## src/rtl/z2_autoconfig_pkg.sv

```systemverilog
// rtl/z2_autoconfig_pkg.sv - shared constants, types and helpers for the Zorro II autoconfig host
//   Register indices (word offsets inside $E8xxxx), size-code enum,
//   size-code-to-MB decode, ID register walk order, FSM state types.
package z2_autoconfig_pkg;

  localparam logic [7:0] AC_SPACE    = 8'hE8;
  localparam logic [7:0] REG_TYPE    = 8'h00;
  localparam logic [7:0] REG_SIZE    = 8'h01;
  localparam logic [7:0] REG_PROD_HI = 8'h02;
  localparam logic [7:0] REG_PROD_LO = 8'h03;
  localparam logic [7:0] REG_MFG_0   = 8'h08;
  localparam logic [7:0] REG_MFG_1   = 8'h09;
  localparam logic [7:0] REG_MFG_2   = 8'h0A;
  localparam logic [7:0] REG_MFG_3   = 8'h0B;
  localparam logic [7:0] REG_BASE    = 8'h24;
  localparam logic [7:0] REG_SHUTUP  = 8'h26;

  typedef enum logic [2:0] {
    SZ_8MB = 3'b000,
    SZ_4MB = 3'b111,
    SZ_2MB = 3'b110,
    SZ_1MB = 3'b101
  } size_code_e;

  typedef enum logic [3:0] {
    S_IDLE, S_RD_TYPE, S_RD_SIZE, S_RD_ID, S_ALLOC,
    S_WR_BASE, S_WR_SHUT, S_REPORT, S_FIN
  } host_state_e;

  typedef enum logic [2:0] {
    B_IDLE, B_SETUP, B_STROBE, B_WAIT, B_RELEASE
  } bus_state_e;

  // Board size in MB; 0 marks a code this host cannot place.
  function automatic logic [3:0] size_to_mb(input logic [2:0] code);
    case (code)
      SZ_8MB:  size_to_mb = 4'd8;
      SZ_4MB:  size_to_mb = 4'd4;
      SZ_2MB:  size_to_mb = 4'd2;
      SZ_1MB:  size_to_mb = 4'd1;
      default: size_to_mb = 4'd0;
    endcase
  endfunction

  // ID registers in capture order: product hi/lo, then manufacturer MSB first.
  function automatic logic [7:0] id_reg(input logic [2:0] idx);
    case (idx)
      3'd0:    id_reg = REG_PROD_HI;
      3'd1:    id_reg = REG_PROD_LO;
      3'd2:    id_reg = REG_MFG_0;
      3'd3:    id_reg = REG_MFG_1;
      3'd4:    id_reg = REG_MFG_2;
      default: id_reg = REG_MFG_3;
    endcase
  endfunction

endpackage

```

## src/rtl/z2_bus_cycle.sv

```systemverilog
// rtl/z2_bus_cycle.sv - one 68000-style nibble bus cycle in autoconfig space with DTACK timeout
//   CLK, RESETn          : clock, synchronous active-low reset
//   req, rw, reg_idx,    : cycle request (accepted when idle), rw=1 read,
//   wdata                  register word offset, write nibble
//   ack, rdata, timeout  : ack pulses in RELEASE; rdata/timeout valid with it
//   ADDR, DBUS_*, ASn,   : bus side (A23:1, D15:12, strobes, acknowledge)
//   UDSn, LDSn, RWn, DTACKn
import z2_autoconfig_pkg::*;

module z2_bus_cycle #(
  parameter int TIMEOUT = 64
) (
  input  logic        CLK,
  input  logic        RESETn,
  input  logic        req,
  input  logic        rw,
  input  logic [7:0]  reg_idx,
  input  logic [3:0]  wdata,
  output logic        ack,
  output logic [3:0]  rdata,
  output logic        timeout,
  output logic [22:0] ADDR,
  output logic [3:0]  DBUS_OUT,
  output logic        DBUS_OE,
  input  logic [3:0]  DBUS_IN,
  output logic        ASn,
  output logic        UDSn,
  output logic        LDSn,
  output logic        RWn,
  input  logic        DTACKn
);

  localparam int CW = (TIMEOUT > 1) ? $clog2(TIMEOUT) : 1;
  localparam logic [CW-1:0] TO_LAST = CW'(TIMEOUT - 1);

  bus_state_e    state, state_nx;
  logic [22:0]   addr_q;
  logic          rw_q;
  logic [3:0]    wdata_q;
  logic [3:0]    rdata_q;
  logic          to_q;
  logic [CW-1:0] cnt;

  always_ff @(posedge CLK) begin
    if (!RESETn) begin
      state   <= B_IDLE;
      addr_q  <= '0;
      rw_q    <= 1'b1;
      wdata_q <= '0;
      rdata_q <= '0;
      to_q    <= 1'b0;
      cnt     <= '0;
    end else begin
      state <= state_nx;
      case (state)
        B_IDLE: if (req) begin
          addr_q  <= {AC_SPACE, 7'b0, reg_idx};
          rw_q    <= rw;
          wdata_q <= wdata;
          to_q    <= 1'b0;
        end
        B_STROBE: cnt <= '0;
        B_WAIT: begin
          if (!DTACKn) begin
            if (rw_q) rdata_q <= DBUS_IN;
          end else if (cnt == TO_LAST) begin
            to_q <= 1'b1;
          end else begin
            cnt <= cnt + 1'b1;
          end
        end
        default: ;
      endcase
    end
  end

  always_comb begin
    state_nx = state;
    case (state)
      B_IDLE:    if (req) state_nx = B_SETUP;
      B_SETUP:   state_nx = B_STROBE;
      B_STROBE:  state_nx = B_WAIT;
      B_WAIT:    if (!DTACKn || cnt == TO_LAST) state_nx = B_RELEASE;
      B_RELEASE: state_nx = B_IDLE;
      default:   state_nx = B_IDLE;
    endcase
  end

  // Strobes and data drive come straight from state so RELEASE/reset
  // deassert everything in the same cycle.
  logic active, strobe;
  always_comb begin
    active   = state inside {B_SETUP, B_STROBE, B_WAIT};
    strobe   = state inside {B_STROBE, B_WAIT};
    ADDR     = addr_q;
    DBUS_OUT = wdata_q;
    DBUS_OE  = active && !rw_q;
    RWn      = active ? rw_q : 1'b1;
    ASn      = !strobe;
    UDSn     = !strobe;
    LDSn     = 1'b1;
    ack      = (state == B_RELEASE);
    rdata    = rdata_q;
    timeout  = to_q;
  end

endmodule

```

## src/rtl/z2_autoconfig_host.sv

```systemverilog
// rtl/z2_autoconfig_host.sv - Zorro II autoconfig initiator: enumerate boards, place memory, report
//   CLK, RESETn, start   : clock, sync active-low reset, enumeration start pulse
//   ADDR..DTACKn         : 68000 bus toward the autoconfig chain
//   busy, done           : enumeration in progress / one-cycle end pulse
//   rpt_*                : per-board report, valid/ready handshake
//   board_count          : boards handshaken so far
//   Macro AUTOCFG_ID_READ_EN adds product/manufacturer reads and rpt_prod/rpt_mfg.
import z2_autoconfig_pkg::*;

module z2_autoconfig_host #(
  parameter logic [3:0] FREE_BASE  = 4'h2,
  parameter logic [3:0] FREE_END   = 4'hA,
  parameter int         TIMEOUT    = 64,
  parameter int         MAX_BOARDS = 8
) (
  input  logic        CLK,
  input  logic        RESETn,
  input  logic        start,
  output logic [22:0] ADDR,
  output logic [3:0]  DBUS_OUT,
  output logic        DBUS_OE,
  input  logic [3:0]  DBUS_IN,
  output logic        ASn,
  output logic        UDSn,
  output logic        LDSn,
  output logic        RWn,
  input  logic        DTACKn,
  output logic        busy,
  output logic        done,
  output logic        rpt_valid,
  input  logic        rpt_ready,
  output logic [3:0]  rpt_base,
  output logic [2:0]  rpt_size,
  output logic        rpt_shutup,
  output logic [3:0]  board_count
`ifdef AUTOCFG_ID_READ_EN
  ,
  output logic [7:0]  rpt_prod,
  output logic [15:0] rpt_mfg
`endif
);

  localparam logic [3:0] LAST_BOARD = 4'(MAX_BOARDS - 1);

  host_state_e state, state_nx;
  logic        bus_req, bus_rw, bus_ack, bus_timeout;
  logic [7:0]  bus_reg;
  logic [3:0]  bus_wdata, bus_rdata;

  logic [2:0]  type_q;
  logic [2:0]  size_q;
  logic [3:0]  base_q;
  logic        shut_q;
  logic [4:0]  next_free;   // 5 bits so base+size never wraps past 4'hF
`ifdef AUTOCFG_ID_READ_EN
  logic [2:0]  id_idx;
  logic [7:0]  prod_q;
  logic [15:0] mfg_q;
`endif

  z2_bus_cycle #(.TIMEOUT(TIMEOUT)) u_bus (
    .CLK(CLK), .RESETn(RESETn),
    .req(bus_req), .rw(bus_rw), .reg_idx(bus_reg), .wdata(bus_wdata),
    .ack(bus_ack), .rdata(bus_rdata), .timeout(bus_timeout),
    .ADDR(ADDR), .DBUS_OUT(DBUS_OUT), .DBUS_OE(DBUS_OE), .DBUS_IN(DBUS_IN),
    .ASn(ASn), .UDSn(UDSn), .LDSn(LDSn), .RWn(RWn), .DTACKn(DTACKn)
  );

  // Placement: align to min(size,2)MB relative to FREE_BASE, then fit check.
  logic [3:0] mb;
  logic [4:0] off, base5, end5;
  logic       fits;
  always_comb begin
    mb  = size_to_mb(size_q);
    off = next_free - {1'b0, FREE_BASE};
    if (mb != 4'd1 && off[0]) off = off + 5'd1;
    base5 = {1'b0, FREE_BASE} + off;
    end5  = base5 + {1'b0, mb};
    fits  = (type_q == 3'b111) && (mb != 4'd0) && (end5 <= {1'b0, FREE_END});
  end

  always_ff @(posedge CLK) begin
    if (!RESETn) state <= S_IDLE;
    else         state <= state_nx;
  end

  // Bus requests are held for the whole state; the engine only takes one
  // when idle and the FSM leaves the state on the matching ack.
  always_comb begin
    state_nx  = state;
    bus_req   = 1'b0;
    bus_rw    = 1'b1;
    bus_reg   = REG_TYPE;
    bus_wdata = 4'h0;
    case (state)
      S_IDLE: if (start) state_nx = S_RD_TYPE;
      S_RD_TYPE: begin
        bus_req = 1'b1;
        if (bus_ack) state_nx = bus_timeout ? S_FIN : S_RD_SIZE;
      end
      S_RD_SIZE: begin
        bus_req = 1'b1;
        bus_reg = REG_SIZE;
`ifdef AUTOCFG_ID_READ_EN
        if (bus_ack) state_nx = S_RD_ID;
`else
        if (bus_ack) state_nx = S_ALLOC;
`endif
      end
      S_RD_ID: begin
`ifdef AUTOCFG_ID_READ_EN
        bus_req = 1'b1;
        bus_reg = id_reg(id_idx);
        if (bus_ack && id_idx == 3'd5) state_nx = S_ALLOC;
`else
        state_nx = S_ALLOC;
`endif
      end
      S_ALLOC: state_nx = fits ? S_WR_BASE : S_WR_SHUT;
      S_WR_BASE: begin
        bus_req   = 1'b1;
        bus_rw    = 1'b0;
        bus_reg   = REG_BASE;
        bus_wdata = base_q;
        if (bus_ack) state_nx = S_REPORT;
      end
      S_WR_SHUT: begin
        bus_req = 1'b1;
        bus_rw  = 1'b0;
        bus_reg = REG_SHUTUP;
        if (bus_ack) state_nx = S_REPORT;
      end
      S_REPORT: if (rpt_ready) state_nx = (board_count == LAST_BOARD) ? S_FIN : S_RD_TYPE;
      S_FIN: state_nx = S_IDLE;
      default: state_nx = S_IDLE;
    endcase
  end

  always_ff @(posedge CLK) begin
    if (!RESETn) begin
      type_q      <= '0;
      size_q      <= '0;
      base_q      <= '0;
      shut_q      <= 1'b0;
      next_free   <= {1'b0, FREE_BASE};
      board_count <= '0;
`ifdef AUTOCFG_ID_READ_EN
      id_idx      <= '0;
      prod_q      <= '0;
      mfg_q       <= '0;
`endif
    end else begin
      case (state)
        S_IDLE: if (start) begin
          next_free   <= {1'b0, FREE_BASE};
          board_count <= '0;
        end
        S_RD_TYPE: if (bus_ack) type_q <= bus_rdata[3:1];
        S_RD_SIZE: if (bus_ack) begin
          size_q <= bus_rdata[2:0];
`ifdef AUTOCFG_ID_READ_EN
          id_idx <= '0;
`endif
        end
`ifdef AUTOCFG_ID_READ_EN
        S_RD_ID: if (bus_ack) begin
          id_idx <= id_idx + 3'd1;
          case (id_idx)
            3'd0:    prod_q[7:4]  <= ~bus_rdata;
            3'd1:    prod_q[3:0]  <= ~bus_rdata;
            3'd2:    mfg_q[15:12] <= ~bus_rdata;
            3'd3:    mfg_q[11:8]  <= ~bus_rdata;
            3'd4:    mfg_q[7:4]   <= ~bus_rdata;
            default: mfg_q[3:0]   <= ~bus_rdata;
          endcase
        end
`endif
        S_ALLOC: begin
          if (fits) begin
            base_q    <= base5[3:0];
            shut_q    <= 1'b0;
            next_free <= end5;
          end else begin
            base_q    <= 4'h0;
            shut_q    <= 1'b1;
          end
        end
        S_REPORT: if (rpt_ready) board_count <= board_count + 4'd1;
        default: ;
      endcase
    end
  end

  always_comb begin
    busy       = !(state inside {S_IDLE, S_FIN});
    done       = (state == S_FIN);
    rpt_valid  = (state == S_REPORT);
    rpt_base   = base_q;
    rpt_size   = size_q;
    rpt_shutup = shut_q;
`ifdef AUTOCFG_ID_READ_EN
    rpt_prod   = prod_q;
    rpt_mfg    = mfg_q;
`endif
  end

endmodule

```

## config.mk

```make
export PLATFORM = ihp-sg13g2
export DESIGN_NAME = z2_autoconfig_host
export DESIGN_NICKNAME = d
export VERILOG_FILES = /design/src/rtl/z2_autoconfig_pkg.sv /design/src/rtl/z2_bus_cycle.sv /design/src/rtl/z2_autoconfig_host.sv
export SDC_FILE = /design/constraint.sdc
export NUM_CORES = 1
export LEC_CHECK = 0
export ABC_AREA = 1
export BUFFER_PORTS_ARGS = -buffer_cell sg13g2_buf_2
export CAP_MARGIN = 30
export CORE_MARGIN = 20
export CORE_UTILIZATION = 57
export DETAILED_ROUTE_END_ITERATION = 7
export PLACE_DENSITY = 0.8
export SYNTH_ARGS = -nofsm -noshare
export SYNTH_HDL_FRONTEND = slang
export SYNTH_HIERARCHICAL = 1
export SYNTH_SLANG_ARGS = --single-unit
```

## constraint.sdc

```tcl
create_clock -name CLK -period 1.68 [get_ports CLK]
set_input_delay 0.084 -clock CLK [delete_from_list [all_inputs] [get_ports CLK]]
set_output_delay 0.084 -clock CLK [all_outputs]
set_load 0.05 [all_outputs]
```

==> results of run 1 <==
[cell type report]
type	count	area, µm²	share of cell area [%]
clock buffers	9	131	2.12
flip-flops and latches	52	2550	41.4
tie cells	68	494	8.00
multi-input cells	239	2140	34.7
repair buffers	57	494	8.00
clock inverters	4	21.8	0.353
inverters	60	336	5.44
[kinds of logic (layout without fill, tap and decap cells)]
kind of cell / count (synthesis) / count (layout)
flip-flops: 52 / 52
AND/OR/NAND/NOR: 150 / 150
other: 4 / 68
AO/OA/AOI/OAI: 85 / 85
XOR/XNOR: 4 / 4
buffers and inverters: 85 / 130
[per-layer routing]
metal | GRT usage, % | wire (µm) | vias to the layer above
Metal1 | - | - | 1395
Metal2 | 17.1 | 4870 | 1130
Metal3 | 11.3 | 4110 | 35
Metal4 | 0 | 181 | 0
Metal5 | 0 | 0 | -
[final timing paths]
kind                 start             to  slack (ns)  cells after the start
max            rpt_size[0]   next_free[2]        0.13                     14
min                 RESETn  u_bus/ADDR[1]        0.05                      3
max reg2reg    rpt_size[0]   next_free[2]        0.13                     14
min reg2reg  u_bus/ADDR[6]  u_bus/ADDR[6]        0.29                      2
[worst register-to-register path: cells and delay by family (launching register included)]
kind                   cells  stage delay [ns]
AND/OR/NAND/NOR           12             1.05
buffers and inverters      1             0.08
AO/OA/AOI/OAI              1             0.09
flip-flops                 1             0.22
[report_power, final]
group / internal, µW / switching [µW] / total (µW)
Combinational: 371 / 984 / 1360
Clock: 205 / 265 / 469
Sequential: 2010 / 102 / 2120
[through the flow]
stage	setup WS [ns]	total power (µW)	cell area [µm²]	cells	hold slack, ns
after global placement	0.122	3460	5980	473	0.274
after detailed placement	0.106	3490	5980	473	0.278
after global routing	-0.00244	4130	6170	489	0.0385
after CTS	0.0782	3960	6130	486	0.0347
final	0.133	3940	6170	489	0.0454
after floorplan	0.0984	3150	5690	444	0.214
[layout by cell type, fill, tap and decap left out]
| cell | Yosys | routed |
|---|---|---|
| nor3_2 | 1 | 1 |
| nand2_2 | 10 | 10 |
| inv_4 | 1 | 1 |
| a221oi_1 | 1 | 1 |
| inv_1 | 57 | 61 |
| a21oi_2 | 1 | 2 |
| inv_2 | 2 | 2 |
| xnor2_1 | 4 | 4 |
| a21oi_1 | 50 | 49 |
| and3_1 | 1 | 1 |
| nand2b_2 | 1 | 2 |
| o21ai_1 | 31 | 31 |
| nor2b_2 | 2 | 3 |
| nor4_1 | 2 | 2 |
| dfrbpq_1 | 52 | 49 |
| nand3b_1 | 4 | 4 |
| tiehi | 2 | 53 |
| nand2_1 | 44 | 44 |
| nor2b_1 | 8 | 7 |
| nand3_1 | 24 | 24 |
| nand4_1 | 2 | 2 |
| buf_2 | 2 | 44 |
| nand2b_1 | 3 | 2 |
| nor3_1 | 11 | 11 |
| nor2_2 | 2 | 2 |
| and2_1 | 1 | 1 |
| dfrbpq_2 | 0 | 3 |
| tielo | 2 | 15 |
| buf_1 | 23 | 13 |
| a22oi_1 | 2 | 2 |
| nor2_1 | 34 | 34 |
| buf_4 | 0 | 9 |
[state kept, by name (all words and copies together), names as in the netlist, 3 cells and up]
name / flops
rpt_base: 4
board_count: 4
u_bus/rdata: 4
u_bus/ADDR: 9
rpt_size: 3
state: 4
u_bus/cnt: 6
u_bus/DBUS_OUT: 4
u_bus/state: 3
type_q: 3
next_free: 5
[timing repair]
item / 4_1_cts / 5_1_grt
resized for setup: 0 / 6
setup buffers: 0 / 3
setup endpoints to repair: 0 / 10
==> results.yml, run 1 <==
sta:
  hold_viol_final: 0
  finalSetupViolCount: 0
  setup_tns_ns: 0
  maxSlewViolCount: 0
  finalCriticalPeriod_ns: 1.55
  drv_fanout: 0
  skew_ns: 0.00899
  slew_headroom_pct: 87.1
  period_share_pct: 92.1
  max_freq_mhz: 646
  worst_pin_slew_ns: 0.323
synthesis:
  synth_xor_area_share_pct: 1.11
  synth_comb_area_leader: "simple AND/OR/NAND/NOR gates"
  synthSimpleGateAreaFrac_pct: 24.6
  ys_top_cells_by_count: "inv_1 (57), dfrbpq_1 (52), a21oi_1 (50)"
  synth_cell_types: 30
  synth.cell_area_mm2: 0.00523
  avgSynthCellArea_um2: 13.8
  synth_compound_area_share_pct: 15.0
  ys_ff_latch: 52
  netlist.area_leader.share_pct: 48.7
  synthTopCellsByArea: "dfrbpq_1 (49%), a21oi_1 (8.7%), nand2_1 (6.1%), inv_1 (5.9%), o21ai_1 (5.4%)"
  synth_cells: 380
  seq_area_frac_synth_pct: 48.7
  yosysMostFrequentCell: "inv_1"
  yosysWarnings: 4
  synthMuxAreaShare_pct: 0
  yosysTopAreaCell: "dfrbpq_1"
  synthFlopType: "dfrbpq_1"
route:
  via_per_inst: 5.24
  wl_um: 9160
  drt_pass1_iterations: 4
  drc: 0
  num_vias: 2560
  ant_nets: 0
  drt_iter0_markers: 121
  wl_per_cell_um: 18.7
die:
  core_mm2: 0.00867
  start_util_pct: 60.3
  die_h_um: 136
  n_tap_cell: 0
  fp-row-count: 24
  ios: 56
  fp.dieW_um: 136
  die_area_mm2: 0.0184
clock_tree:
  insertion_delay_ns: 0.23
  clock-sinks: 52
  tritoncts: "done"
  clk_pin_slew_ns: 0.05
  cts_max_level: 3
  clock-root-buffer: "buf_4"
  hold_buffers: 0
  clk_path_buf_depth: 2
  numCtsBuffers: 9
power_and_ir_drop:
  powerDensity_mw_per_mm2: 638
  p_leak_uw: 0.179
  vdd_drop_max_v: 0.00555
worst_setup_path:
  max_stage_delay_ns: 0.22
  path_cells: "nand3_1, nand4_1, nand2b_2, nand2_2, nand2_1, nand2_1, nand2_1, nand2_1, nand2_1, nand2_1, nand2_2, inv_2, nand3b_1, a21oi_1"
  arrival_ns: 1.65
  crit_buf_inv: 1
  cp_max_fo: 8
  slowest_stage: "dfrbpq_2"
  crit_family: "simple AND/OR/NAND/NOR gates"
  cp-start-kind: "flip-flop"
  crit_type: "flip-flop to flip-flop"
  critPathCaptureType: "flip-flop"
  cp_common_cell: "nand2_1"
  critPathRequiredTime_ns: 1.78
job:
  max_cap_viol_count: 0
final_layout:
  fillers: 435
  nets: 496
  antenna_cells: 0
  area_growth_pct: 18.1
  drive_gt1_share_pct: 16.2
  final_util_pct: 71.2
global_routing:
  antenna_found_initial: 0
  track_usage_pct: 6.91
  overflow: 0
  grt_first_pass_wirelength_um: 14400
  grt_max_degree: 9
  grt_pass1_vias: 2463
placed_design:
  routabilityCongestion: 0.515
  dp_hpwl_um: 7390
  port-buffer-count: 43
run_status:
  status: "finished clean"
min_path:
  worstHoldPathType: "primary input to flip-flop"
Power figures use the tool's default switching activity.
==> inputs of run 2 (changes only) <==
Settings changed: CORE_UTILIZATION 57 to 60, PLACE_DENSITY 0.8 to 0.84.
Clock period 1.68 ns to 1.91 ns, I/O delays scaled along.
==> run 2 against run 1 <==
Cell count fell by 0.20%. First-iteration DRC count rose by 14%. Die area fell by 3.5%. Clock power fell by 12%. Flip-flop and latch count did not move. Final area fell by 0.47%. Power fell by 12%.
==> results.yml, run 2 (synthesis gave the netlist of run 1 again) <==
placed_design:
  port-buffer-count: 43
  placed_area_mm2: 0.00599
  pre_cts_ws_ns: 0.274
  dp_hpwl_um: 7460
  routabilityCongestion: 0.517
  dpl.cell_count: 475
power_and_ir_drop:
  combPwrFrac_pct: 34.4
  vdd_drop_max_v: 0.00570
  p_leak_uw: 0.147
  p_sw_share_pct: 34.4
  seq_power_share_pct: 53.7
  powerDensity_mw_per_mm2: 566
  p_int_uw: 2280
  pwr-share-clk_pct: 11.9
  p_switching_uw: 1200
route:
  detail_route.wirelength.metal2_um: 4860
  drc: 0
  metal4WireLength_um: 332
  drt_iter0_markers: 138
  via_per_inst: 5.24
  route.metal3.wl_um: 4160
  wl_per_cell_um: 19.2
  wl_um: 9380
  drt_pass1_iterations: 4
  ant_nets: 0
  num_vias: 2555
sta:
  finalSetupViolCount: 0
  setup_tns_ns: 0
  hold_viol_final: 0
  period_share_pct: 87.2
  worst_slack_ns: 0.244
  skew_ns: 0.00588
  finalCriticalPeriod_ns: 1.67
  worst_pin_slew_ns: 0.307
  rsz0062_at_grt: "no"
  max_freq_mhz: 600
  maxSlewViolCount: 0
  drv_fanout: 0
  slew_headroom_pct: 87.7
die:
  fp-row-count: 23
  start_util_pct: 64.6
  fp.dieW_um: 133
  core_mm2: 0.00810
  ios: 56
  die_h_um: 133
  die_area_mm2: 0.0178
  n_tap_cell: 0
global_routing:
  grt_first_pass_wirelength_um: 14900
  use_metal4_pct: 0
  track_usage_pct: 7.40
  grt_pass1_vias: 2474
  overflow: 0
  grt_max_degree: 9
  antenna_found_initial: 0
  top_usage_layer: "Metal2"
  use_metal2_pct: 19.3
  use_metal3_pct: 11.3
final_layout:
  final_cell_mix: "inv_1 (61), tiehi (53), dfrbpq_1 (52)"
  largest_reg_flops: 9
  drive_gt1_share_pct: 14.8
  antenna_cells: 0
  final_cells: 488
  layout_commonest_cell: "inv_1"
  fin_area_mm2: 0.00614
  nets: 495
  area_growth_pct: 17.5
clock_tree:
  hold_buffers: 0
  clk_pin_slew_ns: 0.05
  clock-sinks: 52
  clk_path_buf_depth: 2
  numCtsBuffers: 9
  cts_setup_buffers: 0
  cts_max_level: 3
  insertion_delay_ns: 0.24
  post_cts_resized: 0
  clock-root-buffer: "buf_4"
  tritoncts: "done"
worst_setup_path:
  crit_type: "flip-flop to flip-flop"
  critPathCaptureType: "flip-flop"
  cp-start-kind: "flip-flop"
  cp_max_fo: 8
  critPathRequiredTime_ns: 2.02
  arrival_ns: 1.78
job:
  max_cap_viol_count: 0
min_path:
  worstHoldPathType: "primary input to flip-flop"
run_status:
  status: "finished clean"
run 2: through the flow:
step	hold slack [ns]	utilization (%)	power, µW
2_1_floorplan	0.225	-	2770
6_report	0.0659	75.9	3480
3_5_place_dp	0.279	74.0	3080
3_3_place_gp	0.273	74.0	3050
5_1_grt	0.0436	75.9	3650
4_1_cts	0.0478	75.9	3500
run 2: cell type report:
| class | instances | area [µm²] |
|---|---|---|
| multi-input combinational | 239 | 2130 |
| clock inverter | 4 | 21.8 |
| fill | 387 | 1950 |
| sequential | 52 | 2550 |
| inverter | 60 | 336 |
| timing repair buffer | 56 | 484 |
| tie | 68 | 494 |
| clock buffer | 9 | 131 |
run 2: layer usage:
metal,vias up,part of all wire (%)
Metal3,67,44
Metal5,-,0.26
Metal1,1396,-
Metal2,1090,52
Metal4,2,3.5
run 2: path summary, 6_finish.rpt:
kind | startpoint | endpoint | slack, ns | depth (start not counted)
hold reg to reg | u_bus/rdata[3] | type_q[2] | 0.29 | 2
setup reg to reg | rpt_size[0] | rpt_base[2] | 0.24 | 14
setup / recovery | rpt_size[0] | rpt_base[2] | 0.24 | 14
hold / removal | DBUS_IN[0] | u_bus/rdata[0] | 0.07 | 3
run 2: critical path: stages (launching register included):
cell	delay [ns]
dfrbpq_1	0.26
nand3_1	0.24
nand4_1	0.14
nand2_1	0.11
nand2_1	0.06
nand2_2	0.08
o21ai_1	0.10
nand2_1	0.07
nand2_1	0.05
nand2_1	0.05
nand2_1	0.05
nand2_2	0.07
inv_2	0.08
nand3b_1	0.10
a21oi_1	0.08
run 2: power by group through the flow:
stage | combinational (µW) | clock, µW | sequential (µW)
floorplan | 682 | 0 | 2090
global placement | 1170 | 0 | 1880
detailed placement | 1190 | 0 | 1890
CTS | 1200 | 434 | 1870
global route | 1300 | 465 | 1880
finish | 1200 | 415 | 1870
==> inputs of run 3 (changes only) <==
Settings changed: CTS_BUF_LIST set to sg13g2_buf_16.
==> run 3 against run 2 <==
Cell count unchanged. Critical path depth decreased by 1. Die area unchanged. Combinational power about the same. Hold slack improved by 0.073 ns. Sequential share of layout area decreased by 1.8 points. Non-clock buffer count unchanged. Final area increased by 4.5%. First-iteration DRC count increased by 19%. Worst setup slack improved by 0.0045 ns. Fmax increased by 0.27%. Sequential power about the same. Largest cell class unchanged.
==> results.yml, run 3 (synthesis gave the netlist of run 1 again) <==
route:
  wl_um: 9510
  drc: 0
  ant_nets: 0
  route.metal3.wl_um: 4150
  drt_pass1_iterations: 4
  num_vias: 2561
  via_per_inst: 5.25
  drt_iter0_markers: 164
  detail_route.wirelength.metal2_um: 5070
  metal4WireLength_um: 285
  wl_per_cell_um: 19.5
final_layout:
  antenna_cells: 0
  final_cell_mix: "inv_1 (61), tiehi (53), dfrbpq_1 (52)"
  nets: 495
  largest_reg_flops: 9
  final_cells: 488
  fillers: 357
  layout_commonest_cell: "inv_1"
  drive_gt1_share_pct: 14.8
  area_growth_pct: 22.8
die:
  core_mm2: 0.00810
  fp.dieW_um: 133
  die_area_mm2: 0.0178
  ios: 56
  fp-row-count: 23
  die_h_um: 133
  n_tap_cell: 0
  start_util_pct: 64.6
global_routing:
  track_usage_pct: 7.62
  grt_first_pass_wirelength_um: 15100
  grt_pass1_vias: 2494
  grt_max_degree: 9
  antenna_found_initial: 0
  overflow: 0
job:
  max_cap_viol_count: 0
sta:
  slew_headroom_pct: 87.4
  setup_tns_ns: 0
  finalSetupViolCount: 0
  period_share_pct: 87.0
  skew_ns: 0.00292
  rsz0062_at_grt: "no"
  hold_viol_final: 0
  drv_fanout: 0
  max_freq_mhz: 602
  finalCriticalPeriod_ns: 1.66
  worst_pin_slew_ns: 0.315
  maxSlewViolCount: 0
power_and_ir_drop:
  powerDensity_mw_per_mm2: 636
  totalPowerFinal_uw: 4090
  p_leak_uw: 0.140
  vdd_drop_max_v: 0.00533
clock_tree:
  cts_setup_buffers: 0
  clock-sinks: 52
  hold_buffers: 0
  insertion_delay_ns: 0.16
  tritoncts: "done"
  clk_path_buf_depth: 2
  numCtsBuffers: 9
  post_cts_resized: 0
  clock-root-buffer: "buf_16"
  cts_max_level: 3
  clk_pin_slew_ns: 0.02
worst_setup_path:
  critPathCaptureType: "flip-flop"
  max_stage_delay_ns: 0.25
  critPathRequiredTime_ns: 1.94
  arrival_ns: 1.69
  cp_max_fo: 8
  crit_type: "flip-flop to flip-flop"
  rrSetupSlack_ns: 0.25
  path_cells: "nand3_1, nand4_1, nand2_1, nand2_1, nand2_2, nor2_2, nor2b_2, xnor2_1, a21oi_1, nand2_2, inv_2, nand3b_1, a21oi_1"
  slowest_stage: "dfrbpq_1"
  cp-start-kind: "flip-flop"
placed_design:
  dpl.cell_count: 475
  routabilityCongestion: 0.517
  port-buffer-count: 43
  dp_hpwl_um: 7460
min_path:
  worstHoldPathType: "primary input to flip-flop"
run_status:
  status: "finished clean"
## run 3: cell types whose count changed in the layout (fill, tap and decap cells not counted)
cell | before | now
buf_16 | 0 | 9
buf_4 | 9 | 0
## run 3: metrics by stage
step / setup slack [ns] / utilization (%) / area (µm²) / hold slack (ns)
after floorplan: 0.328 / - / 5690 / 0.225
after global placement: 0.383 / 74.0 / 5990 / 0.273
after detailed placement: 0.274 / 74.0 / 5990 / 0.279
after CTS: 0.257 / 79.3 / 6420 / 0.124
after global routing: 0.0861 / 79.3 / 6420 / 0.138
final: 0.248 / 79.3 / 6420 / 0.139
## run 3: worst max-delay path: cells and delay by family (launching register included)
family	cells	cell delay, ns
compound gates	2	0.18
simple gates	9	0.92
xor+xnor	1	0.10
flops	1	0.25
buf+inv	1	0.08
## run 3: power by group
group,internal [µW],switching (µW)
Combinational,330,869
Clock,691,319
Sequential,1780,95.4
Total,2800,1280
## run 3: path summary, 6_finish.rpt
check | start | endpoint | cells after the start
worst max register to register | rpt_size[0] | rpt_base[2] | 13
worst max-delay path | rpt_size[0] | rpt_base[2] | 13
worst min-delay path | RESETn | u_bus/ADDR[2] | 3
worst min register to register | u_bus/ADDR[6] | u_bus/ADDR[6] | 2
## run 3: layer usage
metal   share of wire [%]  track usage [%]  up-vias
Metal2                 53             20.2     1101
Metal4                3.0                0        0
Metal1                  -                -     1407
Metal3                 44             11.4       53
Metal5                  0                0        -
## run 3: area by class of cell
class	instances	area [µm²]	share of cell area, %
clock buffers	9	408	6.36
clock inverters	4	21.8	0.339
inverters	60	336	5.23
multi-input cells	239	2130	33.2
flip-flops and latches	52	2550	39.7
tie cells	68	494	7.69
repair buffers	56	484	7.54
